--- config.mk ---
export PLATFORM = ihp-sg13g2
export DESIGN_NAME = axi_txn_gate
export DESIGN_NICKNAME = d
export VERILOG_FILES = /design/src/rtl/axi_txn_gate_pkg.sv /design/src/rtl/axi_txn_counter.sv /design/src/rtl/axi_txn_gate.sv
export SDC_FILE = /design/constraint.sdc
export NUM_CORES = 1
export LEC_CHECK = 0
export BUFFER_PORTS_ARGS = -buffer_cell sg13g2_buf_2
export CELL_PAD_IN_SITES_DETAIL_PLACEMENT = 1
export CELL_PAD_IN_SITES_GLOBAL_PLACEMENT = 1
export CORE_AREA = 25 25 178 181
export CTS_CLUSTER_SIZE = 7
export DETAILED_ROUTE_END_ITERATION = 10
export DIE_AREA = 0 0 203 206
export PLACE_DENSITY = 0.74
export SKIP_CTS_REPAIR_TIMING = 1
export SLEW_MARGIN = 0
export SYNTH_ARGS = -nofsm -noshare
export SYNTH_HDL_FRONTEND = slang
export SYNTH_HIERARCHICAL = 1
export SYNTH_SLANG_ARGS = --single-unit
--- constraint.sdc ---
create_clock -name clk_i -period 1.27 [get_ports clk_i]
set_clock_uncertainty 0.1 [all_clocks]
set_input_delay 0.0635 -clock clk_i [delete_from_list [all_inputs] [get_ports clk_i]]
set_output_delay 0.0635 -clock clk_i [all_outputs]
set_load 0.01 [all_outputs]
--- src/rtl/axi_txn_gate_pkg.sv ---
// Shared types for the AXI transaction gate: FSM state and default AXI4+ATOP channel structs.
package axi_txn_gate_pkg;

    localparam int unsigned IdW   = 4;
    localparam int unsigned AddrW = 32;
    localparam int unsigned DataW = 32;

    typedef enum logic [1:0] {RUN, DRAIN, HALTED} gate_state_e;

    typedef struct packed {
        logic [IdW-1:0]   id;
        logic [AddrW-1:0] addr;
        logic [7:0]       len;
        logic [5:0]       atop;
    } ax_chan_t;

    typedef struct packed {
        logic [DataW-1:0]   data;
        logic [DataW/8-1:0] strb;
        logic               last;
    } w_chan_t;

    typedef struct packed {
        logic [IdW-1:0] id;
        logic [1:0]     resp;
    } b_chan_t;

    typedef struct packed {
        logic [IdW-1:0]   id;
        logic [DataW-1:0] data;
        logic [1:0]       resp;
        logic             last;
    } r_chan_t;

    typedef struct packed {
        ax_chan_t aw;
        logic     aw_valid;
        w_chan_t  w;
        logic     w_valid;
        logic     b_ready;
        ax_chan_t ar;
        logic     ar_valid;
        logic     r_ready;
    } default_req_t;

    typedef struct packed {
        logic    aw_ready;
        logic    ar_ready;
        logic    w_ready;
        logic    b_valid;
        b_chan_t b;
        logic    r_valid;
        r_chan_t r;
    } default_resp_t;

endpackage

--- src/rtl/axi_txn_counter.sv ---
// Up/down occupancy counter; simultaneous inc and dec cancel. Bounds are asserted, not saturated.
module axi_txn_counter #(
    parameter int unsigned MaxCnt = 8,
    parameter int unsigned CntW   = $clog2(MaxCnt + 1)
) (
    input  logic            clk_i,
    input  logic            rst_ni,
    input  logic            inc_i,
    input  logic            dec_i,
    output logic [CntW-1:0] cnt_o,
    output logic            zero_o,
    output logic            full_o
);

    always_ff @(posedge clk_i or negedge rst_ni) begin
        if (!rst_ni) begin
            cnt_o <= '0;
        end else if (inc_i && !dec_i) begin
            cnt_o <= cnt_o + CntW'(1);
        end else if (dec_i && !inc_i) begin
            cnt_o <= cnt_o - CntW'(1);
        end
    end

    assign zero_o = (cnt_o == '0);
    assign full_o = (cnt_o == CntW'(MaxCnt));

    a_no_overflow: assert property (@(posedge clk_i) disable iff (!rst_ni)
        !(inc_i && !dec_i && full_o));
    a_no_underflow: assert property (@(posedge clk_i) disable iff (!rst_ni)
        !(dec_i && !inc_i && zero_o));

endmodule

--- src/rtl/axi_txn_gate.sv ---
// AXI pass-through that caps outstanding AR/AW bursts, keeps W behind its AW,
// and offers a flush handshake that drains all in-flight traffic before acking.
module axi_txn_gate
    import axi_txn_gate_pkg::*;
#(
    parameter int unsigned MaxReads  = 8,
    parameter int unsigned MaxWrites = 8,
    parameter type axi_req_t  = axi_txn_gate_pkg::default_req_t,
    parameter type axi_resp_t = axi_txn_gate_pkg::default_resp_t,
    localparam int unsigned RdCntW = $clog2(MaxReads + 1),
    localparam int unsigned WrCntW = $clog2(MaxWrites + 1)
) (
    input  logic              clk_i,
    input  logic              rst_ni,
    input  axi_req_t          slv_req_i,
    output axi_resp_t         slv_resp_o,
    output axi_req_t          mst_req_o,
    input  axi_resp_t         mst_resp_i,
    input  logic              flush_req_i,
    output logic              flush_ack_o,
    output logic [RdCntW-1:0] rd_outstanding_o,
    output logic [WrCntW-1:0] wr_outstanding_o,
    output logic              busy_o
);

    gate_state_e state_q, state_d;
    logic ar_lock_q, aw_lock_q;
    logic ar_allow, aw_allow, w_allow;
    logic mst_ar_valid, mst_aw_valid, mst_w_valid;
    logic ar_hs, aw_hs, w_last_hs, r_last_hs, b_hs;
    logic rd_zero, rd_full, wr_zero, wr_full, wp_zero, wp_full;
    logic drained;
    logic [WrCntW-1:0] wpend;

    // A lock only forms while allowed, so it overrides both the limit and the flush block.
    assign ar_allow = ar_lock_q | ((state_q == RUN) & !rd_full);
    assign aw_allow = aw_lock_q | ((state_q == RUN) & !wr_full);

    assign mst_ar_valid = slv_req_i.ar_valid & ar_allow;
    assign mst_aw_valid = slv_req_i.aw_valid & aw_allow;
    assign ar_hs        = mst_ar_valid & mst_resp_i.ar_ready;
    assign aw_hs        = mst_aw_valid & mst_resp_i.aw_ready;

    // W may ride along in its own AW handshake cycle, but never ahead of it.
    assign w_allow     = !wp_zero | aw_hs;
    assign mst_w_valid = slv_req_i.w_valid & w_allow;
    assign w_last_hs   = mst_w_valid & mst_resp_i.w_ready & slv_req_i.w.last;
    assign r_last_hs   = mst_resp_i.r_valid & slv_req_i.r_ready & mst_resp_i.r.last;
    assign b_hs        = mst_resp_i.b_valid & slv_req_i.b_ready;

    always_comb begin
        mst_req_o          = slv_req_i;
        mst_req_o.ar_valid = mst_ar_valid;
        mst_req_o.aw_valid = mst_aw_valid;
        mst_req_o.w_valid  = mst_w_valid;
        slv_resp_o          = mst_resp_i;
        slv_resp_o.ar_ready = mst_resp_i.ar_ready & ar_allow;
        slv_resp_o.aw_ready = mst_resp_i.aw_ready & aw_allow;
        slv_resp_o.w_ready  = mst_resp_i.w_ready & w_allow;
    end

    always_ff @(posedge clk_i or negedge rst_ni) begin
        if (!rst_ni) begin
            ar_lock_q <= 1'b0;
            aw_lock_q <= 1'b0;
            state_q   <= RUN;
        end else begin
            ar_lock_q <= mst_ar_valid & !mst_resp_i.ar_ready;
            aw_lock_q <= mst_aw_valid & !mst_resp_i.aw_ready;
            state_q   <= state_d;
        end
    end

    assign drained = rd_zero & wr_zero & wp_zero & !ar_lock_q & !aw_lock_q & !ar_hs & !aw_hs;

    always_comb begin
        state_d = state_q;
        case (state_q)
            RUN:     if (flush_req_i) state_d = DRAIN;
            DRAIN:   if (!flush_req_i) state_d = RUN;
                     else if (drained) state_d = HALTED;
            HALTED:  if (!flush_req_i) state_d = RUN;
            default: state_d = RUN;
        endcase
    end

    assign flush_ack_o = (state_q == HALTED);
    assign busy_o      = !rd_zero | !wr_zero;

    axi_txn_counter #(.MaxCnt(MaxReads), .CntW(RdCntW)) i_rd_cnt (
        .clk_i, .rst_ni, .inc_i(ar_hs), .dec_i(r_last_hs),
        .cnt_o(rd_outstanding_o), .zero_o(rd_zero), .full_o(rd_full)
    );

    axi_txn_counter #(.MaxCnt(MaxWrites), .CntW(WrCntW)) i_wr_cnt (
        .clk_i, .rst_ni, .inc_i(aw_hs), .dec_i(b_hs),
        .cnt_o(wr_outstanding_o), .zero_o(wr_zero), .full_o(wr_full)
    );

    axi_txn_counter #(.MaxCnt(MaxWrites), .CntW(WrCntW)) i_wpend_cnt (
        .clk_i, .rst_ni, .inc_i(aw_hs), .dec_i(w_last_hs),
        .cnt_o(wpend), .zero_o(wp_zero), .full_o(wp_full)
    );

    // Every AW still waiting on W data also has its B pending.
    a_wpend_le_wr: assert property (@(posedge clk_i) disable iff (!rst_ni)
        wp_full |-> !wr_zero);

endmodule

# After elaboration in Yosys (flattened, before gate mapping)
# Index checks and enable logic that the tools add are counted.
[word_totals]
regBits = 16
inputBits = 195
word_cells = 85
output_inout_bits = 202
[op_classes]
n_eq_ne = 7
reduce_logical = 28
n_bitwise = 27
n_addsub = 6
n_mux = 11
[ops]
columns = ["cell", "n"]
rows = [
  ["4-bit two-way mux", 6],
  ["1-bit bitwise AND", 23],
  ["1-bit zero test", 14],
  ["4-bit by 1-bit adder with 4-bit output (second input constant)", 3],
  ["4-bit zero test", 3],
  ["4-bit by 1-bit subtractor with 4-bit output (second input constant)", 3],
  ["4-bit equality test (second input constant)", 2],
  ["2-bit two-way mux", 4],
  ["1-bit logical AND", 6],
  ["2-bit one-hot mux with 3 select lines", 1],
  ["2-bit nonzero test", 3],
  ["2-bit != test (second input constant)", 2],
  ["1-bit bitwise OR", 4],
  ["3-bit != test (second input constant)", 1],
  ["3-bit AND reduction", 1],
  ["2-bit by 1-bit equality test with 1-bit output (second input constant)", 1],
  ["2-bit equality test (second input constant)", 1],
  ["2-bit zero test", 1],
]

# Logic depth before layout (Yosys ltp)
# Gate-level depths: netlist of run 1.
[logic_depth]
word_depth = 13
mapped_depth = 10
depth_no_buf = 10

# Modules after synthesis
# Netlist of run 1, hierarchy kept.
[by_module_without_submodules]
columns = ["mod", "n_inst", "cells_per_inst", "seq_area_each_um2", "area_each_um2"]
rows = [
  ["axi_txn_gate", 1, 223, 196.0, 1854.3],
  ["axi_txn_counter", 3, 21, 196.0, 382.8],
]

# Least setup slack after synthesis of run 1
# Ideal clock, no wire load.
[synth_timing]
kind = "register -> register"
from = "register i_wr_cnt.cnt_o[0]"
to = "register i_wpend_cnt.cnt_o[3]"
required_ns = 1.048
synth_period_minus_slack_ns = 1.417
setup_ns = 0.122
n_path_buf = 0
arrival_ns = 1.194
path_slack_ns = -0.147
path_stages_with_launch = 11
cell_sequence = "dfrbpq_1 -> nor3_2 -> and2_1 -> nor3_2 -> nand3_1 -> nand3_1 -> and4_1 -> nor2b_2 -> and3_1 -> a22oi_1 -> xnor2_1"
[synth_between]
elab_chain_len = 13
elab_cells_between_ends = 16
classes_between = "eq/ne (1); mux (1); bitwise (8); reduce/logical (6)"
[synth_rtl]
columns = ["item", "line", "text"]
rows = [
  ["from (decl)", "axi_txn_counter.sv:10", "output logic [CntW-1:0] cnt_o,"],
  ["from (signal assigned)", "axi_txn_counter.sv:19", "cnt_o <= cnt_o + CntW'(1);"],
  ["from (signal assigned)", "axi_txn_counter.sv:21", "cnt_o <= cnt_o - CntW'(1);"],
  ["4-bit equality test *", "axi_txn_counter.sv:26", "assign full_o = (cnt_o == CntW'(MaxCnt));"],
  ["net wr_full", "axi_txn_gate.sv:31", "logic rd_zero, rd_full, wr_zero, wr_full, wp_zero, wp_full;"],
  ["1-bit zero test *", "axi_txn_gate.sv:37", "assign aw_allow = aw_lock_q | ((state_q == RUN) & !wr_full);"],
  ["1-bit bitwise AND *", "axi_txn_gate.sv:37", ""],
  ["1-bit bitwise OR *", "axi_txn_gate.sv:37", ""],
  ["1-bit bitwise AND *", "axi_txn_gate.sv:40", "assign mst_aw_valid = slv_req_i.aw_valid & aw_allow;"],
  ["1-bit bitwise AND *", "axi_txn_gate.sv:42", "assign aw_hs = mst_aw_valid & mst_resp_i.aw_ready;"],
  ["1-bit bitwise OR *", "axi_txn_gate.sv:45", "assign w_allow = !wp_zero | aw_hs;"],
  ["1-bit bitwise AND *", "axi_txn_gate.sv:46", "assign mst_w_valid = slv_req_i.w_valid & w_allow;"],
  ["1-bit bitwise AND * (2 in a row)", "axi_txn_gate.sv:47", "assign w_last_hs = mst_w_valid & mst_resp_i.w_ready & slv_req_i.w.last;"],
  ["net w_last_hs", "axi_txn_gate.sv:30", "logic ar_hs, aw_hs, w_last_hs, r_last_hs, b_hs;"],
  ["1-bit zero test", "axi_txn_counter.sv:18", "end else if (inc_i && !dec_i) begin"],
  ["1-bit logical AND", "axi_txn_counter.sv:18", ""],
  ["4-bit two-way mux / 2-bit nonzero test (equally long branches)", "--", ""],
  ["to (signal assigned)", "axi_txn_counter.sv:19", ""],
  ["to (signal assigned)", "axi_txn_counter.sv:21", ""],
  ["to (decl)", "axi_txn_counter.sv:10", ""],
]
# The timed path passes the listed nets; every way through them passes the cells marked *.
# A chain may end at the register's enable or synchronous reset.

# Final worst setup path of run 1
[layout_timing]
from = "register i_wr_cnt.cnt_o[2]"
to = "register i_wpend_cnt.cnt_o[2]"
# The elaborated chain is that of the path after synthesis.

==> summary.md, run 1 <==
| Metric | Value |
|---|---|
| Syn_area_per_cell | 10.50 sq um |
| Vias | around 1100 |
| GR Util All Layers | under 10% |
| Hold Path Class | in2out |
| RSZ-0062 raised after global routing | yes |
| Number of diodes | 0 |
| DR DRC count | 0 |
| Stages on worst setup path | 10 |
| Die X | between 200 and 250 microns |
| Clk slew on worst S/H paths | approximately 0.03 ns |
| Routed len/inst | roughly 43 microns |
| Starting Density | a little over an eighth |
| Hold Vio Cnt, Final | 0 |
| Max_cap viols | 0 |
| Clock sinks | 16 |
| Layout fillers | between 1500 and 2000 |
| Rel. slew slack | between 90 and 100% |
| R2R setup slack | -0.1 ns |
| Initial antenna violation count | 0 |
| TritonCTS buffer count | 5 |
| RePlAce Congestion | about 0.51 |
| Netlist Area Pre-Place | roughly 3000 sq um |
| Drt via density | roughly 6.3 |
| Latest clock arrival within the worst-skew pair | ~0.14 ns |
| Share of cells above drive strength 1 | between 40% and 50% |
| Max Clk Rate | between 700 and 800 MHz |
| First-pass GRT wire length | roughly 9.7 mm |
| IO Port Bufs | 36 |
| Pins Over Slew Limit | 0 |
| Final std cells w/o fill | 175 |
| Critical path required time | 1.19 ns |
| R2R depth | 10 |
| Buf/Inv on CP | 0 |
| Post-route antenna net violation count | 0 |
| CP Cell Sequence | nor3_2 -> and2_1 -> nor3_2 -> nand3_1 -> nand3_1 -> and4_1 -> nand2b_1 -> nor3_1 -> nor2_1 -> xnor2_1 |
| Leakage Power | between 1000 and 1500 nW |
| Die footprint | 41820 sq um |
| Status | finished with violations |
| Worst path slowest cell | dfrbpq_2 |
| Worst path top cell family by delay | simple AND/OR/NAND/NOR gates |
| Htree depth | 2 |
| Die height | approximately 200 microns |
| Failing checks | negative setup slack |
| Worst hold slack | 0.02701 ns |
| Syn Inst Count | about 290 |
| Critical Path Max Stage Delay | approximately 0.19 ns |
| WP data arrival | 1.29 ns |
| N_taps | 0 |
| HPWL Detailed | around 6.3 mm |
| Kind of critical path | reg2reg |
| WHS Path Cells | 0 |
| Post-layout instance area | about 2500 sq um |
| Global route overflow | 0 |
| Vias in the first global route | approximately 1300 |
| CP startpoint kind | flip-flop |
| CTS root buf | buf_8 |
| Pwr per Cell Area | ~900 nW/um^2 |
| Core ar. | roughly 23000 sq um |
| Clock buffer depth | 2 |
| Row cnt | 40 |
| # nets final | ~370 |
| DRT Wirelength | ~7.5 mm |
| Pre-CTS setup slack | -0.09189 ns |
| VDD IR-drop max | 3355 uV |
| Placed cell count | approximately 160 |
| Crit end category | flip-flop |
| Fin crit share | 107.8% |
| Area growth from synthesis to layout | -16.91% |
| Net count after synthesis | 480 |
| Max-fanout violation count | 0 |
| PnR worst setup slack | -0.09965 ns |
| Setup violations, final | 8 |
| DRT iter0 DRCs | 59 |
| Slew at the pin closest to its max-slew limit | between 0.2 and 0.25 ns |
| Worst Path Max Fanout | 3 |
| # IOs | slightly below 400 |
| Total placed instance area | about 2200 sq um |
| Design Power | ~2.2 mW |
| Largest net degree at the start of global routing | 9 |
| CTS tree | built |
| 1st-pass router iterations | 4 |
| Fin crit period | 1.370 ns |
| Synth warn | 6 |
-- sequential cells by signal, indices dropped and copies added (netlist names) --
register and cells:
state_q 2, i_wr_cnt/cnt_o 4, ar_lock_q 1, aw_lock_q 1
i_rd_cnt/cnt_o 4, i_wpend_cnt/cnt_o 4
-- final timing paths --
path | from | to
worst max-delay path | i_wr_cnt/cnt_o[2] | i_wpend_cnt/cnt_o[2]
worst min-delay path | slv_req_i[100] | mst_req_o[100]
worst max register to register | i_wr_cnt/cnt_o[2] | i_wpend_cnt/cnt_o[2]
worst min register to register | i_wpend_cnt/cnt_o[3] | i_wpend_cnt/cnt_o[3]
max in group asynchronous | rst_ni | i_rd_cnt/cnt_o[0]
min in group asynchronous | rst_ni | i_wpend_cnt/cnt_o[2]
-- routing by layer --
metal	wire length, microns	share of wire (%)	vias to the layer above	global-route usage (%)
Metal1	-	-	497	-
Metal2	3410	45	517	4.256
Metal3	3218	43	95	3.420
Metal4	899	12	0	1.405
Metal5	0	0	-	0
-- cell usage in the layout, fill, tap and decap left out, types with 3 or more instances in the layout --
master,instances
nor2b_1,11
dfrbpq_1,10
and3_1,5
buf_2,42
buf_8,5
dfrbpq_2,6
nor3_2,7
xnor2_1,12
nand3_1,3
dlygate4sd3_1,3
a22oi_1,3
buf_1,29
nor2b_2,5
nor2_2,8
nor2_1,3
and2_1,6
-- power by group --
part           switching, mW  internal, mW  total, mW
clock                  0.145         0.298      0.444
combinational          0.393         0.363      0.756
sequential            0.0754         0.974       1.05
-- cell type report --
class | count | area [sq um] | share of cell area (%)
clock buffer | 6 | 125.2 | 5.033
timing repair buffer | 73 | 633.2 | 25.46
sequential | 16 | 794.7 | 31.95
inverter | 1 | 5.443 | 0.2188
multi-input combinational | 79 | 929.0 | 37.35
-- stage by stage --
stage,TNS [ns],utilization [%]
floorplan,-0.1858,-
global placement,-0.1209,9.345
detailed placement,-0.4849,9.345
CTS,-0.6087,9.890
global route,-1.672,10.81
finish,-0.5086,10.81
-- worst reg2reg max path, stage delays in order (launching register included) --
cell and delay (ns):
dfrbpq_2 0.19, nor3_2 0.04, and2_1 0.08, nor3_2 0.09
nand3_1 0.11, nand3_1 0.08, and4_1 0.19, nand2b_1 0.11
nor3_1 0.12, nor2_1 0.07, xnor2_1 0.09
Note: power is estimated with default switching activity, not from simulation.
==> inputs of run 2 (changes only) <==
--- a/config.mk
+++ b/config.mk
@@ -13,6 +13,7 @@
 export DETAILED_ROUTE_END_ITERATION = 10
 export DIE_AREA = 0 0 203 206
 export PLACE_DENSITY = 0.74
+export REMOVE_ABC_BUFFERS = 1
 export SKIP_CTS_REPAIR_TIMING = 1
 export SLEW_MARGIN = 0
 export SYNTH_ARGS = -nofsm -noshare
==> run 2 against run 1 <==
The flow finishes with violations (negative hold slack, negative setup slack). Sequential share of layout area up 0.66 points. Hold slack worse by 0.029 ns. Via count up 4.4%. Die area unchanged. Wire length rose to 4.8 times the previous value. Fmax up 0.66%. Power down 2.2%. Count of clock-buffer cells in the layout down 1. Critical path depth unchanged. Register-to-register slack about the same. Non-clock buffer count down 1. Final area down 2.5%. Critical path type unchanged. Critical endpoint is now i_wpend_cnt/cnt_o[3]. Highest routed layer is now Metal5.
==> summary.md, run 2 (synthesis gave the netlist of run 1 again) <==
| Metric | Value |
|---|---|
| Initial antenna violation count | 0 (unchanged) |
| CTS root buf | buf_8 |
| Max-fanout violation count | 0 (unchanged) |
| Number of diodes | 0 (unchanged) |
| Flop pwr share | 47.2% (+0.6 points) |
| Drt via density | 6.694 (+5.6%) |
| Comb power frac | 33.3% (-0.3 points) |
| WP data arrival | 1.28 ns (about the same) |
| Kind of critical path | reg2reg |
| Clock power frac | 19.5% (-0.3 points) |
| VDD IR-drop max | 3150 uV (-6.1%) |
| Layout fillers | 1798 (+0.22%) |
| Internal | 1.596 mW (-2.4%) |
| Hold Vio Cnt, Final | 1 (+1) |
| CTS tree | built |
| Die footprint | 41820 sq um (unchanged) |
| # IOs | 397 (unchanged) |
| PnR worst setup slack | -0.09070 ns (+0.008954 ns) |
| Max Clk Rate | 734.9 MHz (+0.66%) |
| DR DRC count | 0 (unchanged) |
| Rel. slew slack | 92.64% (+1.6 points) |
| Die height | 206 microns (unchanged) |
| Largest net degree at the start of global routing | 8 (-1) |
| Max_cap viols | 0 (unchanged) |
| TritonCTS buffer count | 5 (unchanged) |
| HPWL Detailed | 35.53 mm (+470%) |
| # nets final | 370 (-0.27%) |
| Die X | 203 microns (unchanged) |
| Vias | 1158 (+4.4%) |
| DRT iter0 DRCs | 58 (-1.7%) |
| Starting Density | 13.01% (unchanged) |
| Global route overflow | 0 (unchanged) |
| Pwr per Cell Area | 906.5 nW/um^2 (+0.26%) |
| Switch Pwr | 0.6018 mW (-1.9%) |
| Slew at the pin closest to its max-slew limit | 0.1846 ns (-0.04044 ns) |
| Worst hold slack | -0.002373 ns (-0.02938 ns) |
| RePlAce Congestion | 0.9068 (+77%) |
| GR Util All Layers | 11.24% (+9.0 points) |
| Clock sinks | 16 (unchanged) |
| Vias in the first global route | 1271 (+0.55%) |
| Row cnt | 40 (unchanged) |
| Failing checks | negative hold slack, negative setup slack |
| Commonest cells after routing, fill and taps aside | 37 x buf_2, 33 x buf_1, 12 x dfrbpq_1, 12 x xnor2_1, 11 x nor2b_1 |
| Fin crit period | 1.361 ns (-0.008954 ns) |
| Core ar. | 23010 sq um (unchanged) |
| Worst Path Max Fanout | 3 (unchanged) |
| Area growth from synthesis to layout | -18.97% |
| Share of cells above drive strength 1 | 38.73% (-7.0 points) |
| IO Port Bufs | 36 (unchanged) |
| Htree depth | 2 (unchanged) |
| Latest clock arrival within the worst-skew pair | 0.14 ns (about the same) |
| R2R setup slack | -0.09 ns (about the same) |
| N_taps | 0 (unchanged) |
| Post-layout instance area | 2426 sq um (-2.5%) |
| Fin crit share | 107.1% (-0.71 points) |
| Status | finished with violations |
| Routed len/inst | 210.5 microns (+390%) |
| Hold Path Class | in2reg |
| Total placed instance area | 2159 sq um (+0.42%) |
| First-pass GRT wire length | 39.79 mm (+310%) |
| DRT Wirelength | 36.41 mm (+380%) |
| Post-route antenna net violation count | 0 (unchanged) |
| Crit end category | flip-flop |
| CP startpoint kind | flip-flop |
| Clock buffer depth | 2 (unchanged) |
| Most common cell after layout, fill and taps aside | buf_2 |
| Largest registers | i_rd_cnt/cnt_o (4), i_wpend_cnt/cnt_o (4), i_wr_cnt/cnt_o (4) |
| Pins Over Slew Limit | 0 (unchanged) |
| Critical path required time | 1.19 ns (about the same) |
| 1st-pass router iterations | 3 (-1) |
| Setup violations, final | 10 (+2) |
| RSZ-0062 raised after global routing | yes |
| Clk slew on worst S/H paths | 0.02 ns (about the same) |
| Pre-CTS setup slack | -0.1520 ns (-0.06012 ns) |
| Sw frac | 27.37% (+0.095 points) |
| Leakage Power | 1276 nW (+0.12%) |
==> run 2: cell count changes in the layout (fill, tap and decap cells not counted), moves of 2 or more <==
| cell | before | now |
|---|---|---|
| buf_1 | 29 | 33 |
| buf_2 | 42 | 37 |
| nor2_2 | 8 | 4 |
| dfrbpq_1 | 10 | 12 |
| nor2_1 | 3 | 7 |
| dfrbpq_2 | 6 | 4 |
==> run 2: final cells by class <==
type / count / area, sq um / area share [%]
timing repair buffer: 72 / 607.8 / 25.06
inverter: 1 / 5.443 / 0.2244
sequential: 16 / 791.1 / 32.61
clock buffer: 5 / 117.9 / 4.862
multi-input combinational: 79 / 903.6 / 37.25
==> run 2: power by group through the flow <==
stage	combinational (mW)	clock, mW	sequential, mW
floorplan	0.227	0	1.12
global placement	0.693	0	1.02
detailed placement	0.713	0	1.03
CTS	0.720	0.437	1.03
global route	0.828	0.461	1.06
finish	0.732	0.429	1.04
==> run 2: worst max-delay path, cell delays in order (launching register included) <==
cell and delay [ns]:
dfrbpq_2 0.18, nor3_2 0.11, and2_1 0.11, nor3_2 0.04, nand3_1 0.05, nand3_1 0.11, and4_1 0.14, nor2b_2 0.06
and3_1 0.14, a22oi_1 0.09, xnor2_1 0.11
==> run 2: final timing paths <==
check,startpoint,cells after the start,endpoint
max reg2reg,i_wr_cnt/cnt_o[1],10,i_wpend_cnt/cnt_o[3]
max,i_wr_cnt/cnt_o[1],10,i_wpend_cnt/cnt_o[3]
max in group asynchronous,rst_ni,2,i_wr_cnt/cnt_o[2]
min,flush_req_i,3,state_q[0]
min reg2reg,i_wpend_cnt/cnt_o[3],1,i_wpend_cnt/cnt_o[3]
min in group asynchronous,rst_ni,1,ar_lock_q
==> run 2: per-layer routing <==
metal | vias up | global-route usage, % | routed length, microns | share of wire [%]
Metal4 | 12 | 0 | 37 | 0.10
Metal3 | 28 | 23.72 | 21540 | 59
Metal5 | - | 1.205 | 1046 | 2.9
Metal1 | 495 | - | - | -
Metal2 | 623 | 19.15 | 13780 | 38
==> run 2: through the flow <==
stage / setup TNS (ns) / util (%) / std cells / total power [mW]
3_3_place_gp: -0.3429 / 9.385 / 161 / 1.718
5_1_grt: -1.739 / 10.54 / 173 / 2.345
3_5_place_dp: -0.8679 / 9.385 / 161 / 1.746
4_1_cts: -1.043 / 9.897 / 166 / 2.183
6_report: -0.4721 / 10.54 / 173 / 2.199
2_1_floorplan: -1.374 / - / 96 / 1.348
==> inputs of run 3 (changes only) <==
--- a/config.mk
+++ b/config.mk
@@ -5,14 +5,16 @@
 export SDC_FILE = /design/constraint.sdc
 export NUM_CORES = 1
 export LEC_CHECK = 0
+export ABC_AREA = 1
 export BUFFER_PORTS_ARGS = -buffer_cell sg13g2_buf_2
 export CELL_PAD_IN_SITES_DETAIL_PLACEMENT = 1
 export CELL_PAD_IN_SITES_GLOBAL_PLACEMENT = 1
-export CORE_AREA = 25 25 178 181
+export CORE_AREA = 25 25 180 183
 export CTS_CLUSTER_SIZE = 7
 export DETAILED_ROUTE_END_ITERATION = 10
-export DIE_AREA = 0 0 203 206
-export PLACE_DENSITY = 0.74
+export DIE_AREA = 0 0 205 208
+export PLACE_DENSITY = 0.73
+export RECOVER_POWER = 100
 export REMOVE_ABC_BUFFERS = 1
 export SKIP_CTS_REPAIR_TIMING = 1
 export SLEW_MARGIN = 0
==> run 3 against run 2 <==
The run ends with negative setup slack unresolved. Core utilization rose by 1.5 points. Sequential share of layout area fell by 5.2 points. First-iteration DRC count rose by 100%. Cell count rose by 35%. Via count rose by 39%. Largest cell class unchanged.
==> summary.md, run 3 <==
| Metric | Value |
|---|---|
| DRT Wirelength | 37.60 mm (+3.3%) |
| Flop pwr share | 42.4% (-4.8 points) |
| Syn_area_per_cell | 10.03 sq um (-4.5%) |
| CTS tree | built |
| GR Util All Layers | 11.30% (+0.061 points) |
| Sum Neg Setup Slack | -1.385 ns (-0.9132 ns) |
| Most Used Layer, Global Route | Metal3 |
| Switch Pwr | 0.8064 mW (+34%) |
| Max Clk Rate | 665.2 MHz (-9.5%) |
| PnR worst setup slack | -0.2333 ns (-0.1426 ns) |
| Rel. slew slack | 90.37% (-2.3 points) |
| TritonCTS buffer count | 5 (unchanged) |
| Drt via density | 6.889 (+2.9%) |
| # nets final | 431 (+16%) |
| Die footprint | 42640 sq um (+2.0%) |
| Sw frac | 32.66% (+5.3 points) |
| DRT iter0 DRCs | 117 (+100%) |
| N_taps | 0 (unchanged) |
| Clock sinks | 16 (unchanged) |
| RSZ-0062 raised after global routing | yes |
| Share of cells above drive strength 1 | 35.90% (-2.8 points) |
| Core ar. | 23950 sq um (+4.1%) |
| Row cnt | 41 (+2.5%) |
| Worst r2r src | i_wr_cnt/cnt_o[1] |
| WP data arrival | 1.42 ns (+0.14 ns) |
| Metal2 usage | 20.02% (+0.87 points) |
| Clock buffer depth | 2 (unchanged) |
| Worst Path Max Fanout | 3 (unchanged) |
| Starting Density | 13.74% (+0.73 points) |
| Hold Vio Cnt, Final | 0 (-1) |
| Total placed instance area | 2558 sq um (+18%) |
| Initial antenna violation count | 0 (unchanged) |
| Clk slew on worst S/H paths | 0.02 ns (about the same) |
| Commonest cells after routing, fill and taps aside | 65 x buf_1, 29 x nand2_2, 20 x buf_2 |
| Pre-CTS setup slack | -0.3044 ns (-0.1524 ns) |
| Largest net degree at the start of global routing | 9 (+1) |
| Vias in the first global route | 1552 (+22%) |
| Fin crit period | 1.503 ns (+0.1426 ns) |
| Leakage Power | 1305 nW (+2.3%) |
| Area growth from synthesis to layout | -12.46% |
| Routed len/inst | 160.7 microns (-24%) |
| Max_cap viols | 0 (unchanged) |
| CP startpoint kind | flip-flop |
| Syn Inst Count | 328 (+15%) |
| Critical path required time | 1.18 ns (about the same) |
| Metal3 Use GR | 23.11% (-0.60 points) |
| Pins Over Slew Limit | 0 (unchanged) |
| Post-layout instance area | 2881 sq um (+19%) |
| Slew at the pin closest to its max-slew limit | 0.2414 ns (+0.05686 ns) |
| IO Port Bufs | 36 (unchanged) |
| Latest clock arrival within the worst-skew pair | 0.14 ns (about the same) |
| Htree depth | 2 (unchanged) |
| DR DRC count | 0 (unchanged) |
| Hold Path Class | in2reg |
| Max-fanout violation count | 0 (unchanged) |
| Synth warn | 6 (unchanged) |
| Crit end category | flip-flop |
| Status | finished with violations |
| Die X | 205 microns (+0.99%) |
| Post-route antenna net violation count | 0 (unchanged) |
| CTS root buf | buf_8 |
| Die height | 208 microns (+0.97%) |
| Netlist Area Pre-Place | 3291 sq um (+9.9%) |
| Hold Startpoint | slv_req_i[1] |
| Metal4 usage in global routing | 0.05263% (+0.053 points) |
| Global route overflow | 0 (unchanged) |
| Vias | 1612 (+39%) |
| Failing checks | negative setup slack |
| Largest registers | i_rd_cnt/cnt_o (4), i_wpend_cnt/cnt_o (4), i_wr_cnt/cnt_o (4) |
| HPWL Detailed | 36.40 mm (+2.5%) |
| RePlAce Congestion | 0.8827 (-2.7%) |
| Fin crit share | 118.4% (+11 points) |
| 1st-pass router iterations | 4 (+1) |
| Critical Path Start | i_wr_cnt/cnt_o[1] |
| Most common cell after layout, fill and taps aside | buf_1 |
| Comb power frac | 40.3% (+7.0 points) |
| Setup violations, final | 11 (+1) |
| First-pass GRT wire length | 41.15 mm (+3.4%) |
| Clock power frac | 17.4% (-2.1 points) |
| Kind of critical path | reg2reg |
| Design Power | 2.469 mW (+12%) |
| Pwr per Cell Area | 857.1 nW/um^2 (-5.5%) |
| # IOs | 397 (unchanged) |
| Number of diodes | 0 (unchanged) |
| Internal | 1.662 mW (+4.1%) |
| VDD IR-drop max | 23720 uV (+650%) |
==> run 3: cell types whose count changed in the layout (fill, tap and decap cells not counted), sizes merged, moves of 6 or more <==
cell   before  now
nand2       2   39
inv         1   27
buf        75   93
nor2b      16    2
nand3       3   11
nor2       11    5
xnor2      12    6
==> run 3: path summary, 6_finish.rpt <==
| check | depth (start not counted) | to | slack (ns) |
|---|---|---|---|
| max in group asynchronous | 2 | i_rd_cnt/cnt_o[2] | 0.73 |
| setup reg to reg | 16 | i_wpend_cnt/cnt_o[3] | -0.23 |
| hold / removal | 3 | ar_lock_q | 0.01 |
| hold reg to reg | 2 | i_wpend_cnt/cnt_o[1] | 0.24 |
| min in group asynchronous | 1 | i_wr_cnt/cnt_o[0] | 0.03 |
| setup / recovery | 16 | i_wpend_cnt/cnt_o[3] | -0.23 |
==> run 3: power groups by stage <==
stage	clock, mW	sequential, mW	combinational [mW]
detailed placement	0	1.03	0.945
CTS	0.430	1.03	0.946
global route	0.451	1.06	1.10
global placement	0	1.03	0.894
finish	0.429	1.05	0.995
floorplan	0	1.11	0.371
==> run 3: layout make-up <==
cell class                 instances  area, sq um
clock buffer                       5        117.9
fill                            1888        21070
inverter                          27        206.8
multi-input combinational         96         1018
sequential                        16        791.1
timing repair buffer              90        747.5
==> run 3: metrics by stage <==
| step | instances | hold WS [ns] | util (%) |
|---|---|---|---|
| final | 234 | 0.01241 | 12.03 |
| after global routing | 234 | 0.01349 | 12.03 |
| after CTS | 223 | -0.02876 | 11.17 |
| after detailed placement | 218 | 0.02832 | 10.68 |
| after global placement | 218 | 0.02832 | 10.68 |
| after floorplan | 139 | 0.01935 | - |
==> run 3: critical path, cell delays in order, from the launching register on <==
cell and delay, ns:
dfrbpq_2 0.20, inv_4 0.03, nand2_2 0.03, nor3_2 0.03
inv_1 0.04, nand2_2 0.05, nand2_2 0.04, nand3_1 0.11
nand2_2 0.07, nand2_2 0.07, nor3_2 0.15, buf_1 0.12
nand2_2 0.06, nor3_2 0.11, nand2_2 0.06, nand2_2 0.04
xnor2_1 0.08
==> run 3: per-layer routing <==
layer / share of wire (%) / vias to the layer above / wire [microns]
Metal2: 37 / 866 / 13840
Metal4: 2.1 / 26 / 797
Metal1: - / 637 / -
Metal5: 4.0 / - / 1511
Metal3: 57 / 83 / 21450
